[src/rtl/alu_sequencer.sv]
// Request/response sequencer that drives an external ALU through a fixed
// issue/capture cycle and returns one registered response per request.
module alu_sequencer #(
   parameter int N = 4
) (
   input  logic         clk,
   input  logic         rst,
   input  logic         req_valid,
   output logic         req_ready,
   input  logic [N-1:0] req_a,
   input  logic [N-1:0] req_b,
   input  logic [2:0]   req_op,
   output logic [N-1:0] alu_a,
   output logic [N-1:0] alu_b,
   output logic [2:0]   alu_op,
   output logic         alu_op_sum,
   output logic         alu_op_subt,
   input  logic [N-1:0] alu_result,
   input  logic         alu_carry,
   output logic         resp_valid,
   input  logic         resp_ready,
   output logic [N-1:0] resp_result,
   output logic         resp_carry,
   output logic         resp_zero,
   output logic         resp_err,
   output logic [7:0]   op_count
);

   localparam logic [1:0] ST_IDLE    = 2'd0;
   localparam logic [1:0] ST_ISSUE   = 2'd1;
   localparam logic [1:0] ST_CAPTURE = 2'd2;
   localparam logic [1:0] ST_RESP    = 2'd3;

   localparam logic [2:0] OP_ADD      = 3'b000;
   localparam logic [2:0] OP_SUB      = 3'b001;
   localparam logic [2:0] OP_RESERVED = 3'b111;

   logic [1:0]   r_state;
   logic [N-1:0] r_a;
   logic [N-1:0] r_b;
   logic [2:0]   r_op;
   logic         r_sum;
   logic         r_subt;
   logic [N-1:0] r_result;
   logic         r_carry;
   logic         r_zero;
   logic         r_err;
   logic [7:0]   r_count;

   logic         w_accept;
   logic         w_handshake;
   logic         w_reserved;

   // Accept is qualified by the state register, so a response handshake
   // (which happens in RESP) can never coincide with a new accept.
   assign w_accept    = req_valid && (r_state == ST_IDLE);
   assign w_handshake = resp_ready && (r_state == ST_RESP);
   assign w_reserved  = (req_op == OP_RESERVED);

   always_ff @(posedge clk or posedge rst) begin
      if (rst) begin
         r_state <= ST_IDLE;
      end else begin
         case (r_state)
            ST_IDLE: begin
               if (w_accept) begin
                  r_state <= w_reserved ? ST_RESP : ST_ISSUE;
               end
            end
            ST_ISSUE:   r_state <= ST_CAPTURE;
            ST_CAPTURE: r_state <= ST_RESP;
            ST_RESP: begin
               if (resp_ready) begin
                  r_state <= ST_IDLE;
               end
            end
            default:    r_state <= ST_IDLE;
         endcase
      end
   end

   always_ff @(posedge clk or posedge rst) begin
      if (rst) begin
         r_a  <= '0;
         r_b  <= '0;
         r_op <= '0;
      end else if (w_accept) begin
         r_a  <= req_a;
         r_b  <= req_b;
         r_op <= req_op;
      end
   end

   // Strobes are registered so they span exactly ISSUE and CAPTURE without
   // decode glitches on the ALU side.
   always_ff @(posedge clk or posedge rst) begin
      if (rst) begin
         r_sum  <= 1'b0;
         r_subt <= 1'b0;
      end else if (w_accept) begin
         r_sum  <= (req_op == OP_ADD);
         r_subt <= (req_op == OP_SUB);
      end else if (r_state == ST_CAPTURE) begin
         r_sum  <= 1'b0;
         r_subt <= 1'b0;
      end
   end

   always_ff @(posedge clk or posedge rst) begin
      if (rst) begin
         r_result <= '0;
         r_carry  <= 1'b0;
         r_zero   <= 1'b0;
         r_err    <= 1'b0;
      end else if (w_accept && w_reserved) begin
         r_result <= '0;
         r_carry  <= 1'b0;
         r_zero   <= 1'b0;
         r_err    <= 1'b1;
      end else if (r_state == ST_CAPTURE) begin
         r_result <= alu_result;
         r_carry  <= alu_carry;
         r_zero   <= (alu_result == '0);
         r_err    <= 1'b0;
      end
   end

   always_ff @(posedge clk or posedge rst) begin
      if (rst) begin
         r_count <= 8'd0;
      end else if (w_handshake && !r_err) begin
         r_count <= r_count + 8'd1;
      end
   end

   assign req_ready   = (r_state == ST_IDLE) && !rst;
   assign resp_valid  = (r_state == ST_RESP);
   assign alu_a       = r_a;
   assign alu_b       = r_b;
   assign alu_op      = r_op;
   assign alu_op_sum  = r_sum;
   assign alu_op_subt = r_subt;
   assign resp_result = r_result;
   assign resp_carry  = r_carry;
   assign resp_zero   = r_zero;
   assign resp_err    = r_err;
   assign op_count    = r_count;

endmodule

[config.mk]
export PLATFORM = asap7
export DESIGN_NAME = alu_sequencer
export DESIGN_NICKNAME = d
export VERILOG_FILES = /design/src/rtl/alu_sequencer.sv
export SDC_FILE = /design/constraint.sdc
export NUM_CORES = 1
export LEC_CHECK = 0
export BUFFER_PORTS_ARGS = -buffer_cell BUFx2_ASAP7_75t_R
export CAP_MARGIN = 40
export CORE_MARGIN = 1
export CORE_UTILIZATION = 25
export CORNER = WC
export CTS_CLUSTER_SIZE = 14
export DETAILED_ROUTE_END_ITERATION = 8
export RECOVER_POWER = 25
export SYNTH_ARGS = -nofsm -noshare
export SYNTH_HDL_FRONTEND = slang
export SYNTH_SLANG_ARGS = --single-unit
[constraint.sdc]
# times in ps, capacitances in fF
create_clock -name clk -period 540 [get_ports clk]
set_clock_uncertainty 20 [all_clocks]
set_input_delay 27 -clock clk [delete_from_list [all_inputs] [get_ports clk]]
set_output_delay 27 -clock clk [all_outputs]
set_load 2 [all_outputs]
Word-level counts from Yosys, hierarchy flattened. Index checks and enable logic that the tools add are counted.

Bits in latches: 0. Flip-flop bits (word level): 30. Word-level logic and storage cells: 46. Memories: 0. RAM bits: 0. Output and inout bits: 30. ROM bits: 0.

Bitwise operators: 0. Shift operators: 0. Reductions and logical operators: 13. Eq/ne operators: 7. Div/mod/pow operators: 0. Multipliers: 0. Magnitude comparators: 0. Add/subtract/negate cells: 1. Mux-type cells: 14.

Operators by type and width (number): $add 8x1->8 const B (1); $mux 1 (8); $mux 4 (2); $pmux 2 s4 (1); $mux 2 (3); $logic_and 1x1->1 (5); $eq 2x2->1 const B (2); $logic_not 4->1 (1); $reduce_bool 2->1 (2); $eq 3x1->1 const B (1); $eq 3x3->1 const B (1); $logic_not 3->1 (1); $eq 2x1->1 const B (1); $logic_not 1->1 (2); $logic_not 2->1 (1); $ne 2x1->1 const B (1); $ne 2x2->1 const B (1); $reduce_and 2->1 (1).

Logic depth before layout (Yosys ltp). Gate-level depths: netlist (run 1).

Depth after elaboration: 4. Gate-level depth with buffers: 5.

Least setup slack after synthesis (run 1). Ideal clock, no wire load.

Kind: reg-to-reg. From: register r_state[0]. To: register r_count[7], in the netlist op_count[7]. Arrival time: 336.5 ps. Stages on the path, launching flop included: 6. Slack: 145.5 ps. Required time: 482.0 ps. Path buffers: 1. Cell sequence: DFFASRHQNx1 BUFx6f OR2x6 OR5x2 OR3x1 XNOR2x1.

Word-level cells in the longest chain between the ends: 3.

RTL lines: from (decl) (RTL line 38) `logic [1:0] r_state;`; from (signal assigned) (RTL line 67) `r_state <= w_reserved ? ST_RESP : ST_ISSUE;`; $eq 2x2->1 (RTL line 57) `assign w_handshake = resp_ready && (r_state == ST_RESP);`; $logic_and 1x1->1 (RTL line 57); $logic_and 1x1->1 (RTL line 131) `end else if (w_handshake && !r_err) begin`; to (signal assigned) (RTL line 132) `r_count <= r_count + 8'd1;`; to (decl) (RTL line 48) `logic [7:0] r_count;`.

Every way passes these cells. A chain may end at the register's enable or synchronous reset.

Worst setup path after layout (run 1).
From: register r_state[0]. To: register r_sum, in the netlist alu_op_sum.

Word-level cells in the longest chain between the ends: 3. Elaborated cells between the ends (all ways): 5.

RTL lines: $logic_not 2->1 (RTL line 56) `assign w_accept = req_valid && (r_state == ST_IDLE);`; $logic_and 1x1->1 (RTL line 56); $mux 1 / $reduce_bool 2->1 (equally long branches); to (signal assigned) (RTL line 101) `r_sum <= (req_op == OP_ADD);`; to (decl) (RTL line 42) `logic r_sum;`.

Several ways; a longest one is shown, not always the timed one.

==> summary by stage, run 1 <==
Status
The flow ran to the end, but the final reports show violations. The checks that failed: slew limit.

Timing
In the post-route analysis, the smallest setup slack over all paths is 43.82 ps. The count of pins over their slew limit is 32. The number of setup violations in the final report is 0. Setup total negative slack on the finished layout was measured at 0 ps. After layout, the minimum clock period comes to 496.2 ps. On the final layout, the worst hold slack is 8.817 ps. The number of endpoints with negative hold slack in the final report is 0. The tightest slew margin relative to the limit is -0.2291. The worst-margin pin slew is 393.3 ps. Dividing the final minimum period by the clock period gives 0.9188. The highest achievable clock rate is 2015 MHz. Setup repair after global routing left no endpoint under its margin.

Die
The total number of placement rows is 33. The initial utilization of the core area, before any placement, comes to 0.2578. 50 I/O pins were placed. The floorplan step set the die height to 11.16 um. The die width is 11.16 um.

The region available for standard cell placement spans 81.31 um^2. The die covers 124.5 um^2.

Clocking
The number of sinks driven by the clock tree is 30. The maximum count of clock buffers along a single path is 2. The TritonCTS buffer count is 5. After clock tree synthesis, the clock-pin slew on the worst setup and hold paths is 48 ps. In this run the number of H-tree levels came out at 2. The clock insertion delay at the later pin of the skew report is 74 ps. The clock root buffer master is BUFx2_ASAP7_75t_R.

The post-CTS resize count is 0. TritonCTS built the clock tree.

Synth
Synthesis produced a netlist whose cell count is 146. The adder and majority cell fraction of the synthesized area is 0. The sequential-to-total area share from yosys stat is 0.5424.

After synthesis, the largest family of logic cells by area is compound AO/OA/AOI/OAI gates. Of the post-synthesis cell area, the dominant cell type holds 0.5424. For this run, the number of Yosys warnings is 1. The post-synthesis register bit count is 30. After synthesis, the cell types taking the most area are DFFASRHQNx1_ASAP7_75t_R, INVx1_ASAP7_75t_R, AO21x1_ASAP7_75t_R, OA21x2_ASAP7_75t_R, BUFx2_ASAP7_75t_R.

The average footprint of a synthesized cell is 0.1436 um^2. The XOR/XNOR share of the synthesized area is 0.03894. Summed over all instances, the cell type with the most area after synthesis is DFFASRHQNx1_ASAP7_75t_R. The summed instance area of the synthesized netlist is 20.97 um^2. The number of different library cells in the post-synthesis netlist is 22. Of the total synthesized cell area, the portion taken by AND, OR, NAND and NOR gates is 0.09179. The complex-gate fraction of the synthesized area is 0.2045.

Power and ir drop
After layout, the design draws a total of 264.2 uW. The power density relative to cell area is 8629 nW/um^2. The maximum resistive drop on vdd is 1.703 mV. For this design the static power due to leakage is 276.5 nW.

Global routing
The via count of the first global-routing pass is 1607. The M4 track demand over resource is 0.02580. Across every metal layer, demand over resource in global routing totals 0.04640. The M3 demand-to-capacity share in global routing is 0.09444. Summed over all layers, the global routing overflow is 0. In the global route stage, M2 resource usage came out at 0.09254. Entering global routing, the biggest net connects 32 pins.

The global routing stage identified its most utilized layer as M3. The first global-routing pass estimated 722 um of wire.

Finish
The layout net count is 280. In the layout the commonest cells are BUFx2_ASAP7_75t_R, INVx1_ASAP7_75t_R, DFFASRHQNx1_ASAP7_75t_R, TIEHIx1_ASAP7_75t_R, AO21x1_ASAP7_75t_R. Relative to the synthesized area, the layout overhead comes to 46.04%. The number of antenna diodes in the final layout is 0. The ratio of cells with drive above 1 in the final layout is 0.4789.

The area of all placed cells without fillers is 30.62 um^2. The library cell used most frequently in the layout, excluding fill and tap cells, is BUFx2_ASAP7_75t_R. The final core area utilization is 0.3765. Excluding fillers, the count of instances in the completed layout stands at 327.

Setup path
The slowest stage of the critical path belongs to the cell DFFASRHQNx1_ASAP7_75t_R. In this run the worst path has a maximum fanout of 15. The worst setup path is launched from a register. The data required time of the critical path is 569 ps.

The longest individual stage delay on the worst path is 146 ps. The worst setup path is captured at a register. The kind of critical path is reg2reg. The critical path goes through AND2x2 > NAND2x1 > OR4x1 > BUFx2 > OAI21x1 > BUFx2. Broken down by cell family, the worst path's largest delay share belongs to simple AND/OR/NAND/NOR gates. The number of buffer and inverter instances along the worst setup path is 2.

STA puts the critical path data arrival time at 525 ps. The most frequent cell on the critical path is BUFx2_ASAP7_75t_R.

Place
In this run the cell area measured after placement is 26.80 um^2. The number of placed instances, taps included, is 278. At the placement stage, the worst setup path has a slack of 96.26 ps. The HPWL reported at the end of detailed placement is 335.2 um.

The number of buffers inserted by port buffering is 49. At the end of routability-driven placement, the weighted congestion stood at 0.5261.

Route
After the first detailed-routing iteration, the DRC count stood at 22. In this run the remaining antenna-violating nets after routing total 0. Before antenna repair, the detailed router went through 3 iterations. Dividing the detail-routed via count by the number of cells gives 5.015. The count of unresolved DRC violations after routing is 0. Dividing the detail-routed wire length by the instance count gives 1.358 um. The sum of routed wire length over all layers is 444 um. The overall via count from detail_route is 1640.

Flow run
The max-capacitance violation count is 0.

Min path
The class of the worst hold path is in2reg.
-- worst min-delay path: cells and delay by family --
| kind | cells | cell delay, ps |
|---|---|---|
| AOI/OAI and AO/OA | 1 | 34 |
| buffers and inverters | 3 | 75 |
-- where the power goes --
| group | switching, mW | internal, mW | total (mW) |
|---|---|---|---|
| sequential | 0.0138 | 0.0846 | 0.0985 |
| clock | 0.0175 | 0.0201 | 0.0376 |
| combinational | 0.0594 | 0.0685 | 0.128 |
| total | 0.0907 | 0.173 | 0.264 |
-- registers in the layout, summed over array words and instances (netlist names) --
| register | flops |
|---|---|
| resp_err | 1 |
| op_count | 8 |
| r_state | 2 |
| alu_op_sum | 1 |
| alu_op_subt | 1 |
| alu_a | 4 |
| alu_op | 3 |
| resp_result | 4 |
| alu_b | 4 |
| resp_zero | 1 |
| resp_carry | 1 |
-- path summary, 6_finish.rpt --
path | startpoint | to | slack (ps) | cells past startpoint
hold / removal | req_b[3] | alu_b[3]$_DFFE_PP0P_ | 9 | 4
setup reg to reg | r_state[0]$_DFFE_PP0P_ | alu_op_sum$_DFFE_PP0P_ | 44 | 6
hold reg to reg | alu_op_subt$_DFFE_PP0P_ | alu_op_subt$_DFFE_PP0P_ | 79 | 2
setup / recovery | r_state[0]$_DFFE_PP0P_ | alu_op_sum$_DFFE_PP0P_ | 44 | 6
min in group asynchronous | rst | alu_a[0]$_DFFE_PP0P_ | 59 | 3
max in group asynchronous | rst | resp_zero$_DFFE_PP0P_ | 366 | 3
-- repair_timing --
action,in CTS,in global routing
setup buffers,0,0
hold endpoints to repair,51,1
hold buffers,40,1
-- final cells by class --
class	count	area [um^2]
Inverter	36	1.575
Tap cell	66	1.925
Fill cell	432	50.69
Timing Repair Buffer	90	6.561
Clock inverter	1	0.07290
Tie cell	30	1.312
Sequential cell	30	11.37
Clock buffer	7	0.7727
Multi-Input combinational cell	67	7.028
-- Yosys cell counts (all sizes together) --
cell type	count
OA211	6
DFFASRHQN	30
OA21	10
AOI22	1
AO21	17
NOR2	1
AND2	5
AND3	1
OR2	1
OR4	2
OAI21	6
AO32	2
AND4	1
XNOR2	5
NAND2	4
BUF	12
OR5	1
OR3	4
TIEHI	1
INV	36
-- routing by layer --
layer  routed length [um]  up-vias
M1                      -      652
M2                    159      871
M3                    221       88
M4                     44       29
M5                     18        0
M6                      0        0
M7                      0        -
-- kinds of logic (layout without fill, tap and decap cells) --
kind of cell	count (synthesis)	in the layout
other	1	30
buffers and inverters	48	134
DFF	30	30
AOI/OAI and AO/OA	42	42
and+or+nand+nor	20	20
xor gates and xnor gates	5	5
Note: power is estimated with default switching activity, not from simulation.
==> run 2: changes to the inputs <==
- PLACE_DENSITY: not set -> 0.51
==> summary by stage, run 2 (same netlist as run 1, synthesis figures left out) <==
Setup path
The maximum fanout count along the critical path is 15 (unchanged). The slowest stage of the critical path is the DFFASRHQNx1_ASAP7_75t_R cell. The critical path goes through AND2x2 > NAND2x1 > OR4x1 > BUFx2 > OAI21x1 > BUFx2. The data required time of the critical path came to 566 ps (-2 ps). The depth of the worst register-to-register path came to 6 (unchanged). The kind of critical path is reg2reg. The number of buffer and inverter instances along the worst setup path is 2 (unchanged). The arrival time reported for the critical path endpoint was 527 ps (+2 ps). The kind of end point of the critical path is a register. The endpoint of the lowest-slack register-to-register path is alu_op_sum$_DFFE_PP0P_. The cell that appears most often on the critical path is BUFx2_ASAP7_75t_R. The worst setup path is launched from a register. The total stage count of the critical path was 6 (unchanged). The gate family responsible for the most delay along the worst path is simple AND/OR/NAND/NOR gates. The worst register-to-register path begins at r_state[0]$_DFFE_PP0P_.

The setup slack on the worst flop-to-flop path came to 39 ps (-5 ps). The longest individual stage delay on the worst path came to 145 ps (about the same).

Timing
The count of pins over their slew limit was 0 (-100%). The number of endpoints with negative hold slack in the final report is 0 (unchanged). The highest achievable clock rate was 1997 MHz (-0.93%). The ratio of final minimum period to clock period is 0.9275 (+0.008633).

The final setup TNS is 0 ps (unchanged). The time the final worst path needs with I/O delays and setup came to 500.8 ps (+4.662 ps). The number of setup violations in the final report is 0 (unchanged). The tightest slew margin relative to the limit is 0.3661 (+0.5952).

The worst-margin pin slew is 202.9 ps (-190.5 ps). Setup repair after global routing left no endpoint under its margin.

Power and ir drop
The maximum resistive drop on vdd is 1.468 mV (-14%). The switching portion of total power came to 0.3478 (+0.004484). The power density relative to cell area is 8377 nW/um^2 (-2.9%). The clock share of power is 0.111 (-0.031).

The combinational power share is 0.502 (+0.017). The switching power is 88.32 uW (-2.6%). The static leakage is 270.3 nW (-2.3%). The proportion of power drawn by flip-flops and latches came to 0.387 (+0.014). The internal power is 165.3 uW (-4.5%).

Route
The overall via count from detail_route is 1611 (-1.8%). The count of unresolved DRC violations after routing is 0 (unchanged). The post-detailed-route via-to-cell ratio is 4.957 (-1.2%). The DRC violation total after the first TritonRoute iteration is 20 (-9.1%).

The count of antenna-violating nets left after detailed routing is 0 (unchanged). The post-detailed-route wirelength per cell is 1.342 um (-1.2%). The count of TritonRoute iterations in the first routing pass was 3 (unchanged). The sum of routed wire length over all layers is 436 um (-1.8%).

Clocking
The TritonCTS buffer count was 5 (unchanged). The number of buffers added to fix hold violations after cts came to 36 (-10%). TritonCTS built the clock tree. The number of sinks driven by the clock tree is 30 (unchanged). The clock insertion delay at the later pin of the skew report was 73 ps (about the same). The post-CTS resize count is 0 (unchanged).

The root buffer cell chosen for the clock tree is BUFx2_ASAP7_75t_R. The post-CTS setup-driven buffer insertion count came to 0 (unchanged). The clock edge transition at the registers on the reported setup and hold paths was 40 ps (-8 ps).

The maximum count of clock buffers along a single path is 2 (unchanged). The number of levels the H-tree was split into is 2 (unchanged).

Die
The core outline area is 81.31 um^2 (unchanged). The die boundary height is 11.16 um (unchanged). The full die area is 124.5 um^2 (unchanged). The number of top-level pins is 50 (unchanged). The initial core utilization is 0.2578 (unchanged). The die width is 11.16 um (unchanged). The total number of placement rows is 33 (unchanged).

Finish
The ratio of cells with drive above 1 in the final layout is 0.4749 (-0.004024). The layout net count is 280 (unchanged). The final core area utilization came to 0.3728 (-0.003766).

The area occupied by multi-input gates is 7.028 um^2 (unchanged). The number of inserted filler cells in the final layout is 451 (+4.4%). The number of flip-flops in the largest register is 8 (unchanged). The final antenna diode count was 0 (unchanged).

The library cell used most frequently in the layout, excluding fill and tap cells, is BUFx2_ASAP7_75t_R. In the layout the commonest cells are BUFx2_ASAP7_75t_R, INVx1_ASAP7_75t_R, DFFASRHQNx1_ASAP7_75t_R, TIEHIx1_ASAP7_75t_R, AO21x1_ASAP7_75t_R. The layout overhead on the synthesized area is 44.58%. The area of all sequential standard cells is 11.37 um^2 (unchanged).

Min path
The path class of the tightest hold or removal check is in2async.

Place
The number of buffers inserted by port buffering is 49 (unchanged). The HPWL reported at the end of detailed placement came to 319.6 um (-4.7%). The placer's final routability congestion estimate came to 0.5134 (-2.4%).

Global routing
The via count of the first global-routing pass came to 1575 (-2.0%). The maximum number of pins on one net before global-route repair came to 31 (-3.1%). The leftover overflow at the end of global routing is 0 (unchanged). The global-route total usage across every layer was 0.04623 (-0.0001700). The global-route wire length before repair is 722 um (unchanged).

Flow run
The max-capacitance violation count is 0 (unchanged).

Status
The flow ran to the end, and the final reports show no timing, DRC or antenna violations.
-- run 2: cell types whose count changed in the layout (fill, tap and decap cells not counted) --
cell                change
BUFx8_ASAP7_75t_R       +1
INVx3_ASAP7_75t_R       -1
BUFx10_ASAP7_75t_R      -2
-- run 2: area by class of cell --
cell class,count,share of cell area
Clock buffer,6,0.01780
Inverter,36,0.05195
Multi-Input combinational cell,67,0.2318
Sequential cell,30,0.3752
Tap cell,66,0.06349
Tie cell,30,0.04329
Timing Repair Buffer,90,0.2165
-- run 2: worst min-delay path, stage by stage --
cell               delay [ps]
BUFx2_ASAP7_75t_R          23
INVx1_ASAP7_75t_R          12
BUFx2_ASAP7_75t_R          93
-- run 2: worst max-delay path by stage --
stage / from / end
after floorplan: r_state[0]$_DFFE_PP0P_ / op_count[7]$_DFFE_PP0P_
after global placement: r_state[0]$_DFFE_PP0P_ / alu_op_sum$_DFFE_PP0P_
after detailed placement: r_state[0]$_DFFE_PP0P_ / alu_op_sum$_DFFE_PP0P_
after CTS: r_state[0]$_DFFE_PP0P_ / alu_op_sum$_DFFE_PP0P_
after global routing: r_state[0]$_DFFE_PP0P_ / alu_op_sum$_DFFE_PP0P_
final: r_state[0]$_DFFE_PP0P_ / alu_op_sum$_DFFE_PP0P_
-- run 2: routing by layer --
layer  GRT usage  part of all wire  wire [um]  up-vias
M5       0.01730             0.044         19        0
M6             0                 0          0        0
M1             -                 -          -      649
M2       0.09376              0.40        173      849
M7             0                 0          0        -
M4       0.02319             0.076         33       30
M3       0.09193              0.48        210       83
-- run 2: power by group through the flow --
stage                     registers, mW  clock network [mW]  logic (mW)
after global routing             0.0999              0.0308       0.136
after floorplan                  0.0964                   0       0.102
after global placement           0.0997                   0       0.124
final                            0.0983              0.0281       0.128
after detailed placement          0.100                   0       0.124
after CTS                        0.0984              0.0292       0.129
-- run 2: stage by stage --
step,hold WS [ps],std cells,cell area [um^2],power (mW),setup slack (ps)
after floorplan,-0.8876,175,22.23,0.1984,145.5
after global placement,32.61,279,26.87,0.2235,98.15
after detailed placement,32.91,279,26.87,0.2240,93.20
after CTS,1.449,321,30.03,0.2569,38.61
after global routing,0.2558,325,30.31,0.2662,12.89
final,4.858,325,30.31,0.2539,39.16
==> run 3: changes to the inputs <==
- HOLD_SLACK_MARGIN: not set -> 5.0
==> summary by stage, run 3 (same netlist as run 1, synthesis figures left out) <==
Status
The run finished with clean final reports.

Power and ir drop
The maximum resistive drop on vdd is 1.468 mV (about the same). The combinational power share is 0.502 (about the same). The power density relative to cell area is 8372 nW/um^2 (about the same). The switching portion of total power was 0.3475 (-0.0003695). The clock share of power is 0.111 (about the same).

The internal power came to 165.3 uW (about the same). The switching power came to 88.18 uW (-0.17%). The proportion of power drawn by flip-flops and latches is 0.387 (about the same).

The static leakage came to 270.3 nW (unchanged).

Setup path
The startpoint identified for the worst register-to-register timing path is r_state[0]$_DFFE_PP0P_. The maximum fanout count along the critical path is 15 (unchanged). The arrival time reported for the critical path endpoint is 527 ps (about the same).

By instance count, the cell type seen most on the critical path is BUFx2_ASAP7_75t_R. The setup slack on the worst flop-to-flop path came to 39 ps (about the same). The longest individual stage delay on the worst path is 145 ps (about the same).

The data required time of the critical path is 566 ps (about the same). The slowest cell on the critical path is DFFASRHQNx1_ASAP7_75t_R. The startpoint kind of the worst setup timing path is a register. The kind of critical path is reg2reg. The worst setup path is captured at a register. The endpoint of the lowest-slack register-to-register path is alu_op_sum$_DFFE_PP0P_. Traced cell by cell, the critical path runs through AND2x2 > NAND2x1 > OR4x1 > BUFx2 > OAI21x1 > BUFx2. The depth of the worst register-to-register path is 6 (unchanged).

Timing
The time the final worst path needs with I/O delays and setup is 500.7 ps (-0.1095 ps). The worst-margin pin slew was 195.7 ps (-7.117 ps). The ratio of final minimum period to clock period is 0.9273 (about the same). The count of pins over their slew limit came to 0 (unchanged). The final setup TNS came to 0 ps (unchanged). Setup repair after global routing left no endpoint under its margin.

The highest achievable clock rate is 1997 MHz (about the same). The number of setup violations in the final report came to 0 (unchanged). The number of endpoints with negative hold slack in the final report is 0 (unchanged). The tightest slew margin relative to the limit came to 0.3883 (+0.02224).

Route
The overall via count from detail_route is 1599 (-0.74%). The count of unresolved DRC violations after routing is 0 (unchanged). The count of antenna-violating nets left after detailed routing is 0 (unchanged).

The DRC violation total after the first TritonRoute iteration is 16 (-20%). The count of TritonRoute iterations in the first routing pass came to 3 (unchanged). The sum of routed wire length over all layers came to 431 um (-1.1%). The post-detailed-route via-to-cell ratio is 4.920 (-0.74%).

The post-detailed-route wirelength per cell is 1.326 um (-1.1%).

Clocking
The maximum count of clock buffers along a single path is 2 (unchanged). The clock root buffer master is BUFx2_ASAP7_75t_R. The TritonCTS buffer count is 5 (unchanged). The clock edge transition at the registers on the reported setup and hold paths is 42 ps (+3 ps).

TritonCTS built the clock tree. The post-CTS setup-driven buffer insertion count is 0 (unchanged). The clock insertion delay at the later pin of the skew report is 73 ps (about the same). The number of levels the H-tree was split into is 2 (unchanged).

The number of sinks driven by the clock tree was 30 (unchanged).

Die
The die width was 11.16 um (unchanged). The number of top-level pins came to 50 (unchanged). The initial core utilization came to 0.2578 (unchanged).

The die boundary height is 11.16 um (unchanged). The total number of placement rows was 33 (unchanged). The full die area is 124.5 um^2 (unchanged).

The core outline area came to 81.31 um^2 (unchanged).

Finish
The area occupied by multi-input gates is 7.028 um^2 (unchanged). The layout overhead on the synthesized area is 44.58% (unchanged). The final antenna diode count is 0 (unchanged). Leaving out fill and tap cells, the most frequent cell in the layout is BUFx2_ASAP7_75t_R.

The area of all placed cells without fillers came to 30.31 um^2 (unchanged). The ratio of cells with drive above 1 in the final layout is 0.4749 (unchanged). The layout net count was 280 (unchanged). The area of all sequential standard cells is 11.37 um^2 (unchanged). The library cells used most frequently in the layout, excluding fill and tap cells, are BUFx2_ASAP7_75t_R, INVx1_ASAP7_75t_R, DFFASRHQNx1_ASAP7_75t_R, TIEHIx1_ASAP7_75t_R, AO21x1_ASAP7_75t_R. The number of inserted filler cells in the final layout is 461 (+2.2%). The number of flip-flops in the largest register is 8 (unchanged).

Min path
The startpoint of the worst hold path is req_valid. The tightest min-delay check is of the in2reg type. For hold timing, the worst endpoint is alu_op[2]$_DFFE_PP0P_. The number of cells traversed by the worst hold path is 3.

Place
The cell area reported after detailed placement is 26.87 um^2 (unchanged). The number of buffers inserted by port buffering is 49 (unchanged). The placer's final routability congestion estimate came to 0.5134 (unchanged). The HPWL reported at the end of detailed placement is 319.6 um (unchanged).

Global routing
The global-route total usage across every layer is 0.04617 (-0.00005757). The leftover overflow at the end of global routing was 0 (unchanged). The global-route wire length before repair is 719 um (-0.42%). The maximum number of pins on one net before global-route repair is 31 (unchanged). The via count of the first global-routing pass is 1583 (+0.51%).

Flow run
The max-capacitance violation count is 0 (unchanged).
## run 3: cell counts in the layout (fill, tap and decap cells not counted)
No cell type changed its count.
## run 3: repair_timing
item,CTS,global route
hold buffers,40,0
hold endpoints to repair,49,0
gates resized for setup,0,0
## run 3: power groups by stage
| stage | sequential, mW | clock, mW | combinational [mW] |
|---|---|---|---|
| after detailed placement | 0.100 | 0 | 0.124 |
| after global routing | 0.0999 | 0.0308 | 0.135 |
| after global placement | 0.0997 | 0 | 0.124 |
| after floorplan | 0.0964 | 0 | 0.102 |
| final | 0.0983 | 0.0281 | 0.127 |
| after CTS | 0.0984 | 0.0292 | 0.130 |
## run 3: metal layers
layer  vias to the layer above  share of wire  routed length [um]  track usage
M6                           0              0                   0            0
M3                          91           0.48                 206      0.09118
M4                          30          0.084                  36      0.02384
M1                         649              -                   -            -
M7                           -              0                   0            0
M2                         829           0.39                 169      0.09376
M5                           0          0.042                  18      0.01730
## run 3: metrics by stage
| step | utilization | power (mW) | std cells | hold slack [ps] | setup slack (ps) |
|---|---|---|---|---|---|
| after floorplan | - | 0.1984 | 175 | -0.8876 | 145.5 |
| after global placement | 0.3305 | 0.2235 | 279 | 32.61 | 98.15 |
| after detailed placement | 0.3305 | 0.2240 | 279 | 32.91 | 93.20 |
| after CTS | 0.3730 | 0.2573 | 325 | 9.681 | 38.61 |
| after global routing | 0.3728 | 0.2662 | 325 | 6.189 | 12.89 |
| final | 0.3728 | 0.2538 | 325 | 13.70 | 39.27 |
## run 3: area by class of cell
cell class,instances,share of cell area
Sequential cell,30,0.3752
Multi-Input combinational cell,67,0.2318
Tie cell,30,0.04329
Timing Repair Buffer,90,0.2165
Tap cell,66,0.06349
Clock buffer,6,0.01780
Inverter,36,0.05195
## run 3: worst max-delay path, delay by kind of cell, from the launching register on
family	cells	cell delay, ps
AO/OA/AOI/OAI	1	11
buffers and inverters	2	64
flip-flops	1	145
AND/OR/NAND/NOR	3	233
## run 3: worst max path at each step
stage	startpoint	to	slack [ps]	cells past startpoint
after detailed placement	r_state[0]$_DFFE_PP0P_	alu_op_sum$_DFFE_PP0P_	93	4
final	r_state[0]$_DFFE_PP0P_	alu_op_sum$_DFFE_PP0P_	39	6
after CTS	r_state[0]$_DFFE_PP0P_	alu_op_sum$_DFFE_PP0P_	39	6
after global routing	r_state[0]$_DFFE_PP0P_	alu_op_sum$_DFFE_PP0P_	13	6
after floorplan	r_state[0]$_DFFE_PP0P_	op_count[7]$_DFFE_PP0P_	146	5
after global placement	r_state[0]$_DFFE_PP0P_	alu_op_sum$_DFFE_PP0P_	98	4
